<file path="src/rtl/ts_sync_pkg.sv">
// rtl/ts_sync_pkg.sv - shared types and constants for the TS packet synchroniser
package ts_sync_pkg;

  typedef enum logic [1:0] {
    HUNT   = 2'd0,
    VERIFY = 2'd1,
    LOCKED = 2'd2
  } state_e;

  localparam int         TS_LEN_188  = 188;
  localparam int         TS_LEN_204  = 204;
  localparam logic [7:0] TS_SYNC     = 8'h47;
  localparam logic [7:0] TS_SYNC_INV = 8'hB8;

  localparam int LEN_FIXED_188 = 0;
  localparam int LEN_FIXED_204 = 1;
  localparam int LEN_AUTO      = 2;

endpackage

</file>
<file path="src/rtl/ts_sync_finder.sv">
// rtl/ts_sync_finder.sv - TS sync hunt/verify/lock with 188/204 length detection
// Outputs are registered and aligned with the one-cycle-delayed byte stream.
module ts_sync_finder
  import ts_sync_pkg::*;
#(
  parameter logic [7:0] SYNC_BYTE  = TS_SYNC,
  parameter int         ACCEPT_INV = 0,
  parameter int         LOCK_CNT   = 5,
  parameter int         UNLOCK_CNT = 2,
  parameter int         LEN_MODE   = LEN_AUTO
) (
  input  logic       dclk_i,
  input  logic       rst_n_i,
  input  logic [7:0] data_in_i,
  input  logic       dvalid_i,
  output logic [7:0] data_out_o,
  output logic       dvalid_out_o,
  output logic       psync_o,
  output logic [7:0] byte_index_o,
  output logic       sync_found_o,
  output logic       pkt_204_o,
  output logic       sync_lost_o
);

  localparam logic [3:0] LOCK_C   = 4'(LOCK_CNT);
  localparam logic [3:0] UNLOCK_C = 4'(UNLOCK_CNT);
  localparam logic [7:0] L188     = 8'(TS_LEN_188);
  localparam logic [7:0] L204     = 8'(TS_LEN_204);

  state_e     state_q, state_d;
  logic [7:0] pos_q, pos_d;
  logic [3:0] good_q, good_d;
  logic [3:0] miss_q, miss_d;
  logic       len_known_q, len_known_d;
  logic       len204_q, len204_d;

  logic [7:0] data_out_q;
  logic       dvalid_out_q;
  logic       psync_q, psync_d;
  logic [7:0] byte_index_q, byte_index_d;
  logic       sync_found_q, sync_found_d;
  logic       sync_lost_q, sync_lost_d;

  logic       is_match;
  logic       len_det;
  logic [7:0] len_w;
  logic [3:0] good_inc;
  logic [3:0] miss_inc;
  logic       at_check;

  assign is_match = (data_in_i == SYNC_BYTE) ||
                    ((ACCEPT_INV != 0) && (data_in_i == TS_SYNC_INV));
  assign len_det  = (LEN_MODE != LEN_AUTO) || len_known_q;
  assign len_w    = (LEN_MODE == LEN_FIXED_204) ? L204 :
                    (LEN_MODE == LEN_FIXED_188) ? L188 :
                    (len204_q ? L204 : L188);
  assign good_inc = good_q + 4'd1;
  assign miss_inc = miss_q + 4'd1;
  // Undetermined auto length checks both candidate positions; 188 wins if both could match.
  assign at_check = len_det ? (pos_q == len_w) : ((pos_q == L188) || (pos_q == L204));

  always_comb begin
    state_d      = state_q;
    pos_d        = pos_q;
    good_d       = good_q;
    miss_d       = miss_q;
    len_known_d  = len_known_q;
    len204_d     = len204_q;
    psync_d      = 1'b0;
    byte_index_d = byte_index_q;
    sync_found_d = sync_found_q;
    sync_lost_d  = 1'b0;

    if (dvalid_i) begin
      case (state_q)
        HUNT: begin
          byte_index_d = 8'd0;
          sync_found_d = 1'b0;
          if (is_match) begin
            pos_d   = 8'd1;
            good_d  = 4'd1;
            state_d = VERIFY;
          end
        end

        VERIFY: begin
          byte_index_d = 8'd0;
          sync_found_d = 1'b0;
          if (at_check) begin
            if (is_match) begin
              good_d = good_inc;
              pos_d  = 8'd1;
              if (!len_det) begin
                len_known_d = 1'b1;
                len204_d    = (pos_q == L204);
              end
              if (good_inc == LOCK_C) begin
                state_d      = LOCKED;
                miss_d       = 4'd0;
                sync_found_d = 1'b1;
                psync_d      = 1'b1;
              end
            end else if (!len_det && (pos_q == L188)) begin
              pos_d = pos_q + 8'd1;
            end else begin
              state_d     = HUNT;
              pos_d       = 8'd0;
              good_d      = 4'd0;
              len_known_d = 1'b0;
              len204_d    = 1'b0;
            end
          end else begin
            pos_d = pos_q + 8'd1;
          end
        end

        LOCKED: begin
          sync_found_d = 1'b1;
          byte_index_d = pos_q;
          if (pos_q == 8'd0) begin
            pos_d = 8'd1;
            if (is_match) begin
              miss_d  = 4'd0;
              psync_d = 1'b1;
            end else if (miss_inc < UNLOCK_C) begin
              miss_d  = miss_inc;
              psync_d = 1'b1;
            end else begin
              state_d      = HUNT;
              pos_d        = 8'd0;
              good_d       = 4'd0;
              miss_d       = 4'd0;
              len_known_d  = 1'b0;
              len204_d     = 1'b0;
              sync_found_d = 1'b0;
              sync_lost_d  = 1'b1;
              byte_index_d = 8'd0;
            end
          end else begin
            pos_d = (pos_q == len_w - 8'd1) ? 8'd0 : pos_q + 8'd1;
          end
        end

        default: begin
          state_d = HUNT;
          pos_d   = 8'd0;
          good_d  = 4'd0;
          miss_d  = 4'd0;
        end
      endcase
    end
  end

  always_ff @(posedge dclk_i or negedge rst_n_i) begin
    if (!rst_n_i) begin
      state_q      <= HUNT;
      pos_q        <= 8'd0;
      good_q       <= 4'd0;
      miss_q       <= 4'd0;
      len_known_q  <= 1'b0;
      len204_q     <= 1'b0;
      data_out_q   <= 8'd0;
      dvalid_out_q <= 1'b0;
      psync_q      <= 1'b0;
      byte_index_q <= 8'd0;
      sync_found_q <= 1'b0;
      sync_lost_q  <= 1'b0;
    end else begin
      state_q      <= state_d;
      pos_q        <= pos_d;
      good_q       <= good_d;
      miss_q       <= miss_d;
      len_known_q  <= len_known_d;
      len204_q     <= len204_d;
      data_out_q   <= data_in_i;
      dvalid_out_q <= dvalid_i;
      psync_q      <= psync_d;
      byte_index_q <= byte_index_d;
      sync_found_q <= sync_found_d;
      sync_lost_q  <= sync_lost_d;
    end
  end

  assign data_out_o   = data_out_q;
  assign dvalid_out_o = dvalid_out_q;
  assign psync_o      = psync_q;
  assign byte_index_o = byte_index_q;
  assign sync_found_o = sync_found_q;
  assign sync_lost_o  = sync_lost_q;
  assign pkt_204_o    = (LEN_MODE == LEN_FIXED_204) ? 1'b1 :
                        (LEN_MODE == LEN_AUTO) ? (len_known_q & len204_q) : 1'b0;

endmodule

</file>
<file path="config.mk">
export PLATFORM = asap7
export DESIGN_NAME = ts_sync_finder
export DESIGN_NICKNAME = d
export VERILOG_FILES = /design/src/rtl/ts_sync_pkg.sv /design/src/rtl/ts_sync_finder.sv
export SDC_FILE = /design/constraint.sdc
export NUM_CORES = 1
export LEC_CHECK = 0
export BUFFER_PORTS_ARGS = -buffer_cell BUFx2_ASAP7_75t_R
export CORE_MARGIN = 1.5
export CORE_UTILIZATION = 40
export CORNER = TC
export DETAILED_ROUTE_END_ITERATION = 7
export GPL_ROUTABILITY_DRIVEN = 0
export GPL_TIMING_DRIVEN = 0
export PLACE_DENSITY_LB_ADDON = 0.2
export SKIP_LAST_GASP = 1
export SYNTH_ARGS = -nofsm -noshare
export SYNTH_HDL_FRONTEND = slang
export SYNTH_SLANG_ARGS = --single-unit
</file>
<file path="constraint.sdc">
# times in ps, capacitances in fF
create_clock -name dclk_i -period 330 [get_ports dclk_i]
set_input_delay 33 -clock dclk_i [delete_from_list [all_inputs] [get_ports dclk_i]]
set_output_delay 33 -clock dclk_i [all_outputs]
set_load 5 [all_outputs]
</file>
==> flow_summary.ini <==
[flow_run]
max-cap-violations = 0

[synthesis]
syn_inst = 217
netlist_area_um2 = 30.9
ys_ff_latch = 37
ys_types = 36
ys_warn_count = 1
syn_avg_cell_area_um2 = 0.143
ys.flop_type = DFFASRHQNx1
synth-async-reset-ratio = 1.00
synth-seq-area-share = 0.454

[clocking]
clk_latency_ps = 53
path_clk_slew_ps = 36
cts_buffer_depth = 2
numClockSinks = 37
htreeDepth = 2
cts_tree = built
cts-root-buf = BUFx2
cts_made_buffers = 5

[critical_path]
cp_max_fo = 8
critPathBufInv = 2
cp.arrival_ps = 359
crit_chain = BUFx6f -> OR2x2 -> OR5x1 -> AO211x2 -> AO32x1 -> BUFx6f -> NAND3x2 -> OA22x2
critPathMaxStageDelay_ps = 67
cp-start-kind = register
reg2reg_depth = 8
crit_family = simple AND/OR/NAND/NOR gates
path_common_cell = BUFx6f
cp_slowest_cell = DFFASRHQNx1
critical_path_required_ps = 366
end_kind = register
worstSetupPathType = reg2reg
cp_num_cells = 8

[power]
p_per_area_nw_per_um2 = 9700
leakagePower_nw = 29.2
ir_worst_vdd_mv = 3.26
power_w = 0.000384

[cells_and_area]
antenna_cells = 0
final_cell_area_um2 = 39.7
final_cells = 383
layout.nets = 329
final_common_cell = BUFx2
drive_above_1_share = 0.376
final_cell_mix = BUFx2 (58), INVx1 (41), DFFASRHQNx1 (37), TIEHIx1 (37)
area_growth_pct = 28.2

[placement]
dp_cells = 348
hpwl_um = 436
port_buffers = 31
post_dp_cell_area_um2 = 36.6

[sta]
skew_ps = 5.47
hold_ws_ps = 4.12
fmax_mhz = 3090
slew_headroom = 0.501
hold_viol = 0
setup_viol = 0
rsz0062_at_grt = false
fin_tns_setup_ps = 0
fin_crit_ps = 324
report.final.slew_viol_count = 0
tightest_slew_ps = 160
finalCritPeriodShare = 0.981

[drt]
m3_wirelength_um = 286
drt_iter0_drc = 84
route.vias.total = 2336
wire_per_inst_um = 1.57
via_per_inst = 6.10
drt.antenna.violating_nets = 0
drc_errors = 0
m2Wirelength_um = 240
first_pass_iters = 2
highest_layer = M5
routed_wl_um = 600
wl_m4_um = 54

[grt]
grt_pass1_vias = 2147
grt_usage = 0.0543
grt_max_degree = 38
grt_overflow = 0
grt_pass1_wl_um = 995

[outcome]
outcome = completed

[floorplan]
io_pins = 32
initial_core_util = 0.409
rows = 32
die-height_um = 11.8
coreArea_um2 = 75.6
die_x_um = 11.8
dieArea_um2 = 139

[hold_path]
hold_path.class = in2async
-- layout make-up --
type / count / area (µm²)
fillers: 420 / 35.9
flip-flops and latches: 37 / 14.0
well taps: 64 / 1.87
repair buffers: 58 / 4.36
tie cells: 37 / 1.62
clock buffers: 8 / 0.846
multi-input cells: 126 / 13.9
inverters: 42 / 1.85
plain buffers: 11 / 1.21
-- registers in the layout (all words and copies together), names as in the netlist --
| name | cells |
|---|---|
| byte_index_o | 8 |
| data_out_o | 8 |
| pos_q | 8 |
| good_q | 4 |
| state_q | 2 |
| dvalid_out_o | 1 |
| len204_q | 1 |
| len_det | 1 |
| miss_q | 1 |
| psync_o | 1 |
| sync_found_o | 1 |
| sync_lost_o | 1 |
-- cells in the mapped netlist, types with 5 or more instances --
library cell  number  area share
AOI21x1            7       0.026
INVx1             41       0.058
AO21x1             9       0.025
NOR2x1             6       0.017
AND3x1             6       0.017
OR4x1              5       0.017
OA21x2             7       0.023
AO32x1             7       0.026
AND4x1             9       0.030
OAI22x1            6       0.028
NAND2x1           11       0.031
OA211x2            7       0.026
DFFASRHQNx1       37        0.45
OR3x1              6       0.017
AND2x2             9       0.025
-- cells by family (layout without fill, tap and decap cells) --
kind of cell / after synthesis / after routing / share of synthesized area
and+or+nand+nor: 73 / 73 / 0.244
buffers and inverters: 53 / 119 / 0.0962
other: 1 / 37 / 0.00141
DFF: 37 / 37 / 0.454
AOI/OAI and AO/OA: 49 / 49 / 0.184
xor gates and xnor gates: 4 / 4 / 0.0207
-- metal layers --
layer  track usage  up-vias
M4          0.0182       20
M3           0.107      108
M6               0        0
M1               -      917
M7               0        -
M2           0.127     1291
M5          0.0122        0
-- power breakdown --
part           switching (W)  internal (W)  leakage, nW  total (W)
registers         0.00000937      0.000110         5.78   0.000119
clock network      0.0000441     0.0000437         1.02  0.0000877
logic              0.0000988     0.0000785         22.4   0.000177
-- stage by stage --
step,utilization,setup WS [ps]
final,0.525,6.17
after global routing,0.525,1.14
after CTS,0.519,0.560
after detailed placement,0.485,-5.63
after global placement,0.485,-6.15
after floorplan,-,11.0
-- final timing paths --
check,start,end,slack (ps)
max,pos_q[5],state_q[1],6
min,rst_n_i,data_out_o[7],4
max reg2reg,pos_q[5],state_q[1],6
min reg2reg,byte_index_o[5],byte_index_o[5],55
max in group asynchronous,rst_n_i,len_det,292
min in group dclk_i,dvalid_i,dvalid_out_o,11
-- repair_timing --
item / 4_1_cts / 5_1_grt
hold buffers: 18 / 0
pin swaps: 2 / 3
setup endpoints to repair: 5 / 6
resized for setup: 1 / 2
endpoints found under the hold margin: 9 / 0
setup buffers: 5 / 4
(Power assumes the default switching activity.)
